**src/rtl/ser_ctrl_if.sv**
```systemverilog
// Bundle of host-side and SER_core-side signals around ser_ctrl.
// The slave modport is the controller's view; master is the view of the host/core that drives it.
interface ser_ctrl_if #(
  parameter int DEPTH = 4
);
  localparam int CW = $clog2(DEPTH) + 1;

  // host TX side
  logic          txWr;
  logic [7:0]    txData;
  logic          txFull;
  logic [CW-1:0] txCount;

  // core TX side
  logic          AddrDw;
  logic [7:0]    Dw;
  logic          setSdoCompl;
  logic          sdoFinish;

  // core RX side
  logic          setSdiCompl;
  logic          setFramerr;
  logic [7:0]    Dr;
  logic          sdiBusy;
  logic          siDelay;

  // host RX / status side
  logic [7:0]    rxData;
  logic          rxValid;
  logic          rxAck;
  logic          skres;
  logic [2:0]    irqEn;
  logic [7:0]    skstat;
  logic          nIRQ;

  modport master (
    output txWr, txData, setSdoCompl, sdoFinish, setSdiCompl, setFramerr,
           Dr, sdiBusy, siDelay, rxAck, skres, irqEn,
    input  txFull, txCount, AddrDw, Dw, rxData, rxValid, skstat, nIRQ
  );

  modport slave (
    input  txWr, txData, setSdoCompl, sdoFinish, setSdiCompl, setFramerr,
           Dr, sdiBusy, siDelay, rxAck, skres, irqEn,
    output txFull, txCount, AddrDw, Dw, rxData, rxValid, skstat, nIRQ
  );
endinterface

```
**src/rtl/ser_ctrl.sv**
```systemverilog
// Byte-level sequencer for SER_core: TX byte FIFO feeding SEROUT one byte per
// "output needed" event, RX capture with overrun/framing flags, SKSTAT and nIRQ.
module ser_ctrl #(
  parameter int DEPTH = 4
) (
  input  logic       clk,
  input  logic       nReset,
  input  logic       en,
  ser_ctrl_if.slave  bus
);
  localparam int AW = $clog2(DEPTH);
  localparam int CW = AW + 1;

  typedef enum logic [1:0] {
    S_IDLE  = 2'd0,
    S_WRITE = 2'd1,
    S_WAIT  = 2'd2
  } state_t;

  state_t        state_q, state_d;

  logic [7:0]    fifo_mem [DEPTH];
  logic [AW-1:0] wr_ptr_q, wr_ptr_d;
  logic [AW-1:0] rd_ptr_q, rd_ptr_d;
  logic [CW-1:0] count_q, count_d;

  logic [7:0]    rx_data_q, rx_data_d;
  logic          rx_valid_q, rx_valid_d;
  logic          overrun_q, overrun_d;
  logic          frame_err_q, frame_err_d;
  logic          nirq_q, nirq_d;

  logic          fifo_empty;
  logic          fifo_full;
  logic          push;
  logic          pop;
  logic          addr_dw;
  logic [7:0]    dw;
  logic          tx_done;
  logic          irq_cause;

  assign fifo_empty = (count_q == '0);
  assign fifo_full  = (count_q == CW'(DEPTH));

  // Full test uses start-of-cycle occupancy: a pop in the same cycle does not make room.
  assign push = en & bus.txWr & ~fifo_full;
  assign pop  = en & addr_dw;

  // ---------------- TX FSM: state register ----------------
  always_ff @(posedge clk or negedge nReset) begin
    if (!nReset) begin
      state_q <= S_IDLE;
    end else begin
      state_q <= state_d;
    end
  end

  // ---------------- TX FSM: next state ----------------
  always_comb begin
    state_d = state_q;
    if (en) begin
      unique case (state_q)
        S_IDLE:  if (!fifo_empty) state_d = S_WRITE;
        S_WRITE: state_d = S_WAIT;
        S_WAIT:  if (bus.setSdoCompl) state_d = fifo_empty ? S_IDLE : S_WRITE;
        default: state_d = S_IDLE;
      endcase
    end
  end

  // ---------------- TX FSM: outputs ----------------
  always_comb begin
    addr_dw = 1'b0;
    dw      = 8'h00;
    if (state_q == S_WRITE) begin
      addr_dw = 1'b1;
      dw      = fifo_mem[rd_ptr_q];
    end
  end

  // ---------------- TX FIFO ----------------
  always_ff @(posedge clk) begin
    if (push) begin
      fifo_mem[wr_ptr_q] <= bus.txData;
    end
  end

  always_comb begin
    wr_ptr_d = wr_ptr_q;
    rd_ptr_d = rd_ptr_q;
    if (push) wr_ptr_d = wr_ptr_q + 1'b1;
    if (pop)  rd_ptr_d = rd_ptr_q + 1'b1;
    count_d = count_q + CW'(push) - CW'(pop);
  end

  // ---------------- RX capture and error flags ----------------
  always_comb begin
    rx_data_d   = rx_data_q;
    rx_valid_d  = rx_valid_q;
    overrun_d   = overrun_q;
    frame_err_d = frame_err_q;
    if (en) begin
      if (bus.setSdiCompl) begin
        rx_data_d  = bus.Dr;
        rx_valid_d = 1'b1;
      end else if (bus.rxAck) begin
        rx_valid_d = 1'b0;
      end
      // Sets take priority over skres so a coincident event is never lost.
      if (bus.setSdiCompl & rx_valid_q & ~bus.rxAck) overrun_d = 1'b1;
      else if (bus.skres)                            overrun_d = 1'b0;
      if (bus.setFramerr) frame_err_d = 1'b1;
      else if (bus.skres) frame_err_d = 1'b0;
    end
  end

  // ---------------- Interrupt ----------------
  assign tx_done   = fifo_empty & (state_q == S_IDLE) & bus.sdoFinish;
  assign irq_cause = (bus.irqEn[2] & rx_valid_q)
                   | (bus.irqEn[1] & fifo_empty & (state_q != S_WRITE))
                   | (bus.irqEn[0] & tx_done);

  always_comb begin
    nirq_d = nirq_q;
    if (en) nirq_d = ~irq_cause;
  end

  always_ff @(posedge clk or negedge nReset) begin
    if (!nReset) begin
      wr_ptr_q    <= '0;
      rd_ptr_q    <= '0;
      count_q     <= '0;
      rx_data_q   <= 8'h00;
      rx_valid_q  <= 1'b0;
      overrun_q   <= 1'b0;
      frame_err_q <= 1'b0;
      nirq_q      <= 1'b1;
    end else begin
      wr_ptr_q    <= wr_ptr_d;
      rd_ptr_q    <= rd_ptr_d;
      count_q     <= count_d;
      rx_data_q   <= rx_data_d;
      rx_valid_q  <= rx_valid_d;
      overrun_q   <= overrun_d;
      frame_err_q <= frame_err_d;
      nirq_q      <= nirq_d;
    end
  end

  // ---------------- Outputs ----------------
  assign bus.txFull  = fifo_full;
  assign bus.txCount = count_q;
  assign bus.AddrDw  = addr_dw;
  assign bus.Dw      = dw;
  assign bus.rxData  = rx_data_q;
  assign bus.rxValid = rx_valid_q;
  assign bus.nIRQ    = nirq_q;
  // SID level and receive-busy come straight from the core; error flags are registered.
  assign bus.skstat  = {~frame_err_q, 1'b1, ~overrun_q, ~bus.siDelay,
                        1'b1, 1'b1, ~bus.sdiBusy, 1'b1};
endmodule

```
**src/flat_wrapper.sv**
```systemverilog
// flat-port wrapper written by rule: the top's interface ports become plain ports
module ser_ctrl_flat 
#(
  parameter int DEPTH = 4
)
  (clk, nReset, en, bus_txWr, bus_txData, bus_setSdoCompl, bus_sdoFinish, bus_setSdiCompl, bus_setFramerr, bus_Dr, bus_sdiBusy, bus_siDelay, bus_rxAck, bus_skres, bus_irqEn, bus_txFull, bus_txCount, bus_AddrDw, bus_Dw, bus_rxData, bus_rxValid, bus_skstat, bus_nIRQ);
  ser_ctrl_if #(.DEPTH(DEPTH)) bus_i ();
  input  logic clk;
  input  logic nReset;
  input  logic en;
  input wire logic [$bits(bus_i.txWr)-1:0] bus_txWr;
  input wire logic [$bits(bus_i.txData)-1:0] bus_txData;
  input wire logic [$bits(bus_i.setSdoCompl)-1:0] bus_setSdoCompl;
  input wire logic [$bits(bus_i.sdoFinish)-1:0] bus_sdoFinish;
  input wire logic [$bits(bus_i.setSdiCompl)-1:0] bus_setSdiCompl;
  input wire logic [$bits(bus_i.setFramerr)-1:0] bus_setFramerr;
  input wire logic [$bits(bus_i.Dr)-1:0] bus_Dr;
  input wire logic [$bits(bus_i.sdiBusy)-1:0] bus_sdiBusy;
  input wire logic [$bits(bus_i.siDelay)-1:0] bus_siDelay;
  input wire logic [$bits(bus_i.rxAck)-1:0] bus_rxAck;
  input wire logic [$bits(bus_i.skres)-1:0] bus_skres;
  input wire logic [$bits(bus_i.irqEn)-1:0] bus_irqEn;
  output wire logic [$bits(bus_i.txFull)-1:0] bus_txFull;
  output wire logic [$bits(bus_i.txCount)-1:0] bus_txCount;
  output wire logic [$bits(bus_i.AddrDw)-1:0] bus_AddrDw;
  output wire logic [$bits(bus_i.Dw)-1:0] bus_Dw;
  output wire logic [$bits(bus_i.rxData)-1:0] bus_rxData;
  output wire logic [$bits(bus_i.rxValid)-1:0] bus_rxValid;
  output wire logic [$bits(bus_i.skstat)-1:0] bus_skstat;
  output wire logic [$bits(bus_i.nIRQ)-1:0] bus_nIRQ;
  assign bus_i.txWr = bus_txWr;
  assign bus_i.txData = bus_txData;
  assign bus_i.setSdoCompl = bus_setSdoCompl;
  assign bus_i.sdoFinish = bus_sdoFinish;
  assign bus_i.setSdiCompl = bus_setSdiCompl;
  assign bus_i.setFramerr = bus_setFramerr;
  assign bus_i.Dr = bus_Dr;
  assign bus_i.sdiBusy = bus_sdiBusy;
  assign bus_i.siDelay = bus_siDelay;
  assign bus_i.rxAck = bus_rxAck;
  assign bus_i.skres = bus_skres;
  assign bus_i.irqEn = bus_irqEn;
  assign bus_txFull = bus_i.txFull;
  assign bus_txCount = bus_i.txCount;
  assign bus_AddrDw = bus_i.AddrDw;
  assign bus_Dw = bus_i.Dw;
  assign bus_rxData = bus_i.rxData;
  assign bus_rxValid = bus_i.rxValid;
  assign bus_skstat = bus_i.skstat;
  assign bus_nIRQ = bus_i.nIRQ;
  ser_ctrl #(.DEPTH(DEPTH)) u_core (.clk(clk), .nReset(nReset), .en(en), .bus(bus_i));
endmodule
```
**config.mk**
```make
export PLATFORM = asap7
export DESIGN_NAME = ser_ctrl_flat
export DESIGN_NICKNAME = d
export VERILOG_FILES = /design/src/rtl/ser_ctrl_if.sv /design/src/rtl/ser_ctrl.sv /design/src/flat_wrapper.sv
export SDC_FILE = /design/constraint.sdc
export NUM_CORES = 1
export LEC_CHECK = 0
export ABC_AREA = 1
export BUFFER_PORTS_ARGS = -buffer_cell BUFx2_ASAP7_75t_R
export CAP_MARGIN = 20
export CORE_MARGIN = 1.5
export CORE_UTILIZATION = 45
export CORNER = TC
export CTS_CLUSTER_SIZE = 40
export DETAILED_ROUTE_END_ITERATION = 16
export PLACE_DENSITY = 0.68
export RECOVER_POWER = 25
export SLEW_MARGIN = 20
export SYNTH_ARGS = -nofsm -noshare
export SYNTH_HDL_FRONTEND = slang
export SYNTH_SLANG_ARGS = --single-unit
```
**constraint.sdc**
```tcl
# times in ps, capacitances in fF
create_clock -name clk -period 840 [get_ports clk]
set_input_delay 42 -clock clk [delete_from_list [all_inputs] [get_ports clk]]
set_output_delay 42 -clock clk [all_outputs]
set_load 1 [all_outputs]
```
==> results.md, run 1 <==
* Status: finished, final reports clean
* Switch share at 40.9%
* Total clock sinks at 53
* Most common cell after layout, fill and taps aside: BUFx2
* Total Routing Usage GR at 6.06%
* First-pass GRT wire length at 1290 um
* Dpl cells at 460
* Starting Density at 46.0%
* Max_cap viols at 0
* Setup CP Type: register to output pin
* Antenna Nets Post-Route at 0
* Avg Cell Area, Syn at 0.128 sq um
* YS warnings at 1
* # IOs at 62
* Post-Synthesis Cells at 326
* Clk buf depth at 2
* Crit path cell chain: INVx1 -> AO21x1 -> AO21x1 -> AOI21x1 -> BUFx2
* Worst Path Arrival at 384 ps
* Cell-internal power at 220 uW
* Min Tclk post-route at 426 ps
* Worst-path clk slew at 49 ps
* Die Wd at 12.6 um
* DRC at 0
* Crit end category: output pin
* Total gr overflow at 0
* Num CTS Buffers at 5
* Number of global-route vias before repair at 2722
* Required @ worst endpoint at 798 ps
* Chip height at 12.6 um
* # rows at 35
* Yosys cell types at 29
* Buffers on Ports at 57
* Final setup fails at 0
* Peak VDD IR at 2190 uV
* Routed wire per std cell at 1.63 um
* DR pass1 iterations at 3
* Later-pin clock latency in the skew report at 59 ps
* Fmax at 2350 MHz
* Share of synthesized cell area in full adder, half adder and majority cells at 0.488%
* Largest stage delay on the critical path at 123 ps
* DP Wirelength at 593 um
* Max Clock Skew at 8.33 ps
* Antenna diodes at 0
* Die Footprint at 160 sq um
* Pleak at 0.0326 uW
* Post-synthesis sequential area ratio at 41.4%
* Synth Cell Area at 41.8 sq um
* Xor and xnor area share after synthesis at 2.30%
* Clk pwr share at 9.3%
* Yosys reg bits at 53
* Compound-cell area share of the yosys netlist at 22.0%
* Layout Cells excl Fill at 483
* Detail-routed via count per cell at 6.02
* Sw power at 153 uW
* Hold Fails Final Rpt at 0
* Most frequent cells in the layout: BUFx2 (78), AO21x1 (62), INVx1 (52)
* RSZ-0062 raised after global routing: no
* Initial detailed-routing violation count at 67
* Crit Path Max Fanout at 17
* Layout cell share with drive strength beyond 1 at 23.7%
* Nets@finish at 444
* Clk root buf: BUFx2
* Worst min path class: primary input to register
* Comb pwr share at 47.6%
* Sequential share of power at 43.1%
* CP dominant cell by count: AO21x1
* Relative slew margins at 27.7%
* GP Congestion at 0.509
* Via count at 2909
* TritonCTS clock tree: built
* Slowest CP cell: DFFASRHQNx1
* Simple-gate share of the synthesized area at 24.1%
* Element type at the critical path start: register
* H-tree depth at 2
* Core ar. at 90.8 sq um
* Final period util at 50.7%
* Largest family of logic cells by synthesized area: simple AND/OR/NAND/NOR gates
* Routed WL at 789 um
* Final TNS setup at 0 ps
* Largest net degree at the start of global routing at 22
* Final Max Tran Viols at 0
* Worst Tran Pin Value at 231 ps
* Area grow syn2layout at 17.9%
* P per Cell Area at 7580 nW/um^2
## metrics by stage
step / total power [uW] / worst slack (ps) / hold WS, ps / utilization [%] / area [sq um]
floorplan: 314 / 516 / 15.3 / - / 42.8
global placement: 339 / 433 / 57.6 / 52.2 / 47.5
detailed placement: 341 / 427 / 57.9 / 52.2 / 47.5
CTS: 376 / 417 / 1.35 / 54.1 / 49.2
global route: 388 / 400 / 0.932 / 54.2 / 49.3
finish: 373 / 414 / 4.32 / 54.2 / 49.3
## synth_stat cells
cell type | instances | share of area (%)
OAI22x1 | 1 | 0.35
BUFx12f | 1 | 0.63
AO21x1 | 62 | 13
BUFx4f | 1 | 0.28
OA21x2 | 1 | 0.24
OR3x1 | 16 | 3.3
AO22x1 | 1 | 0.31
AO32x1 | 1 | 0.28
BUFx6f | 1 | 0.35
BUFx3 | 2 | 0.42
DFFHQNx1 | 32 | 22
NAND3x1 | 16 | 6.1
NAND2x1 | 40 | 8.4
TIEHIx1 | 1 | 0.10
OAI21x1 | 19 | 5.3
INVx3 | 1 | 0.17
NAND2x2 | 2 | 0.70
DFFASRHQNx1 | 21 | 19
AOI21x1 | 9 | 2.5
INVx2 | 2 | 0.28
BUFx2 | 12 | 2.1
AND2x2 | 4 | 0.84
NOR2x1 | 18 | 3.8
XOR2x2 | 6 | 2.3
NOR2x2 | 1 | 0.35
AND2x4 | 1 | 0.35
AND3x1 | 1 | 0.21
INVx1 | 52 | 5.4
FAx1 | 1 | 0.49
## registers in the layout, summed over array words and instances, names as in the netlist
name,count
u_core.bus.txCount,3
u_core.state_q,2
u_core.wr_ptr_q,2
u_core.bus.rxValid,1
u_core.fifo_mem,32
u_core.bus.rxData,8
u_core.rd_ptr_q,2
u_core.bus.nIRQ,1
u_core.frame_err_q,1
u_core.overrun_q,1
## cells by family after synthesis
logic type / Yosys count
simple gates: 99
compound gates: 94
buf+inv: 72
flops: 53
xor+xnor: 6
fa+ha+maj: 1
other cells: 1
## power groups by stage
stage | Sequential (uW) | Clock [uW] | Combinational [uW]
after detailed placement | 164 | 0 | 177
after CTS | 161 | 35.7 | 179
after global routing | 163 | 37.3 | 188
after global placement | 164 | 0 | 175
after floorplan | 148 | 0 | 165
final | 161 | 34.7 | 178
## cell type report
| cell class | instances | area, sq um |
|---|---|---|
| clock buffers | 7 | 0.612 |
| clock inverters | 1 | 0.0875 |
| fillers | 504 | 41.6 |
| inverters | 55 | 2.46 |
| multi-input cells | 200 | 20.4 |
| flip-flops and latches | 53 | 17.3 |
| well taps | 70 | 2.04 |
| tie cells | 25 | 1.09 |
| repair buffers | 72 | 5.25 |
## final timing paths
| path | slack, ps | to | start | cells past startpoint |
|---|---|---|---|---|
| worst max-delay path | 414 | bus_Dw[0] | u_core.rd_ptr_q[1] | 5 |
| worst min-delay path | 4 | u_core.bus.rxValid | bus_rxAck | 3 |
| worst max register to register | 421 | u_core.fifo_mem[2][0] | u_core.wr_ptr_q[1] | 5 |
| worst min register to register | 61 | u_core.fifo_mem[3][0] | u_core.fifo_mem[3][0] | 3 |
| max in group asynchronous | 771 | u_core.bus.nIRQ | nReset | 3 |
| min in group asynchronous | 14 | u_core.bus.txCount[1] | nReset | 3 |
## repair_timing
action,in CTS,in global routing
hold buffers,14,1
endpoints found under the hold margin,31,4
setup buffers,0,0
setup endpoints to repair,0,0
resized for setup,0,0
## per-layer routing
layer | vias to the layer above | global-route usage (%) | wire length (um)
M6 | 0 | 0 | 0
M3 | 142 | 11.4 | 361
M5 | 0 | 1.64 | 30
M1 | 1180 | - | -
M4 | 28 | 1.94 | 61
M2 | 1559 | 14.7 | 336
M7 | - | 0 | 0
## worst max-delay path, delay by kind of cell, from the launching register on
kind                   cells  cell delay (ps)
AOI/OAI and AO/OA          3               82
buffers and inverters      2              113
DFF                        1              123
No activity file was read; power rests on OpenSTA's default activity.
==> run 2: changes to the inputs <==
PLACE_DENSITY = 0.71   (was 0.68)
clock period = 347 ps   (was 840 ps; I/O delays follow)
==> results.md, run 2 (synthesis gave the netlist of run 1 again) <==
* M3 WL post-DR at 419 um (+16%)
* Crit end category: register
* Largest net degree at the start of global routing at 22 (unchanged)
* Biggest register: u_core.fifo_mem
* Later-pin clock latency in the skew report at 59 ps (about the same)
* Antenna Nets Post-Route at 0 (unchanged)
* Required @ worst endpoint at 396 ps (-402 ps)
* Worst Tran Pin Value at 132 ps (-99.8 ps)
* Crit path cell chain: INVx1 -> NOR2x1 -> NAND2x1 -> NOR2x1 -> OA21x2 -> FAx1 -> XOR2x2 -> XOR2x2
* Die Footprint at 160 sq um (unchanged)
* Tot Pwr at 929 uW (+150%)
* Max_cap viols at 0 (unchanged)
* Min Tclk post-route at 322 ps
* Peak VDD IR at 5530 uV (+150%)
* Buf+Inv Stages, Crit Path at 1 (-1)
* Num CTS Buffers at 5 (unchanged)
* # IOs at 62 (unchanged)
* Nets@finish at 487 (+9.7%)
* Element type at the critical path start: register
* H-tree depth at 2 (unchanged)
* Final period util at 92.7%
* Most frequent cells in the layout: BUFx2 (114), AO21x1 (62), INVx1 (52)
* Antenna diodes at 0 (unchanged)
* Detail-routed via count per cell at 6.02 (about the same)
* Post-cts resize count at 0 (unchanged)
* Hold Fails Final Rpt at 0 (unchanged)
* Routed length on M4 at 69 um (+13%)
* Fillers at 492 (-2.4%)
* Final Max Tran Viols at 0 (unchanged)
* Relative slew margins at 58.9% (+31 points)
* RSZ-0062 raised after global routing: no
* CTS Hold Bufs at 51 (+37)
* P per Cell Area at 17700 nW/um^2 (+130%)
* Number of global-route vias before repair at 2997 (+10%)
* Setup CP Type: register to register
* First-pass GRT wire length at 1440 um (+12%)
* Fmax at 3110 MHz
* Layout cell share with drive strength beyond 1 at 30.9% (+7.2 points)
* Die Wd at 12.6 um (unchanged)
* Worst-path clk slew at 47 ps (-2 ps)
* Worst Path Arrival at 371 ps (-13 ps)
* Area grow syn2layout at 25.6%
* DR pass1 iterations at 2 (-1)
* Clk root buf: BUFx2
* DRC at 0 (unchanged)
* DP Wirelength at 608 um (+2.5%)
* Initial detailed-routing violation count at 54 (-19%)
* Clk buf depth at 2 (unchanged)
* Total clock sinks at 53 (unchanged)
* Total Routing Usage GR at 6.70% (+0.63 points)
* Total gr overflow at 0 (unchanged)
* Starting Density at 46.0% (unchanged)
* Post-CTS setup buffers at 0 (unchanged)
* Pre-CTS setup slack at 29.0 ps (-398 ps)
* TritonCTS clock tree: built
* Final TNS setup at 0 ps (unchanged)
* Routed wire per std cell at 1.65 um (+1.3%)
* CP top delay family: simple AND/OR/NAND/NOR gates
* Pleak at 0.0359 uW (+10%)
* Final setup fails at 0 (unchanged)
* Setup slack after layout at 25.4 ps (-389 ps)
* Max Clock Skew at 5.96 ps (-2.37 ps)
* Crit Path Max Fanout at 7 (-10)
* WL M2 at 359 um (+6.8%)
* Slowest CP cell: DFFASRHQNx1
* Routed WL at 870 um (+10%)
* Buffers on Ports at 57 (unchanged)
* # rows at 35 (unchanged)
* Chip height at 12.6 um (unchanged)
* Most common cell after layout, fill and taps aside: BUFx2
* GP Congestion at 0.524 (+2.8%)
* Worst min path class: primary input to register
* Core ar. at 90.8 sq um (unchanged)
* Largest register FFs at 32 (unchanged)
* Status: finished, final reports clean
* Via count at 3167 (+8.9%)
* Largest stage delay on the critical path at 76 ps (-47 ps)
[run 2: changes by cell type in the layout (fill, tap and decap cells not counted), sizes merged]
| cell | delta |
|---|---|
| INV | +1 |
| BUF | +42 |
[run 2: cell type report]
cell class | count | area [sq um] | share of cell area (%)
clock buffer | 6 | 0.569 | 1.08
clock inverter | 2 | 0.146 | 0.278
inverter | 55 | 2.46 | 4.69
multi-input combinational | 200 | 20.4 | 38.9
sequential | 53 | 17.3 | 32.9
tap | 70 | 2.04 | 3.89
tie | 25 | 1.09 | 2.08
timing repair buffer | 115 | 8.47 | 16.1
[run 2: worst paths after layout]
check,from,endpoint,slack (ps),cells after the start
max,u_core.state_q[1],u_core.bus.txCount[2],25,8
min,bus_txData[6],u_core.fifo_mem[0][6],2,5
max reg2reg,u_core.state_q[1],u_core.bus.txCount[2],25,8
min reg2reg,u_core.fifo_mem[3][0],u_core.fifo_mem[3][0],61,3
max in group asynchronous,nReset,u_core.bus.nIRQ,284,4
min in group asynchronous,nReset,u_core.wr_ptr_q[1],10,4
[run 2: report_power, final]
part | internal [uW] | total, uW | switching [uW]
sequential | 303 | 359 | 56.1
combinational | 216 | 482 | 266
clock | 29.4 | 87.8 | 58.5
total | 549 | 929 | 381
[run 2: per-layer routing]
layer | vias up | part of all wire [%] | GRT usage (%)
M1 | 1266 | - | -
M2 | 1715 | 41 | 15.9
M3 | 158 | 48 | 13.3
M4 | 28 | 7.9 | 1.67
M5 | 0 | 2.5 | 1.64
M6 | 0 | 0 | 0
M7 | - | 0 | 0
[run 2: stage by stage]
stage	std cells	util [%]	hold slack, ps	area, sq um
floorplan	350	-	-9.32	42.8
global placement	466	52.8	35.0	48.0
detailed placement	466	52.8	35.2	48.0
CTS	525	57.7	0.608	52.4
global route	526	57.8	0.209	52.5
finish	526	57.8	1.69	52.5
[run 2: worst min-delay path: stages]
cell	delay, ps
BUFx2	15
BUFx2	19
INVx1	9
OR3x1	16
NAND2x1	7
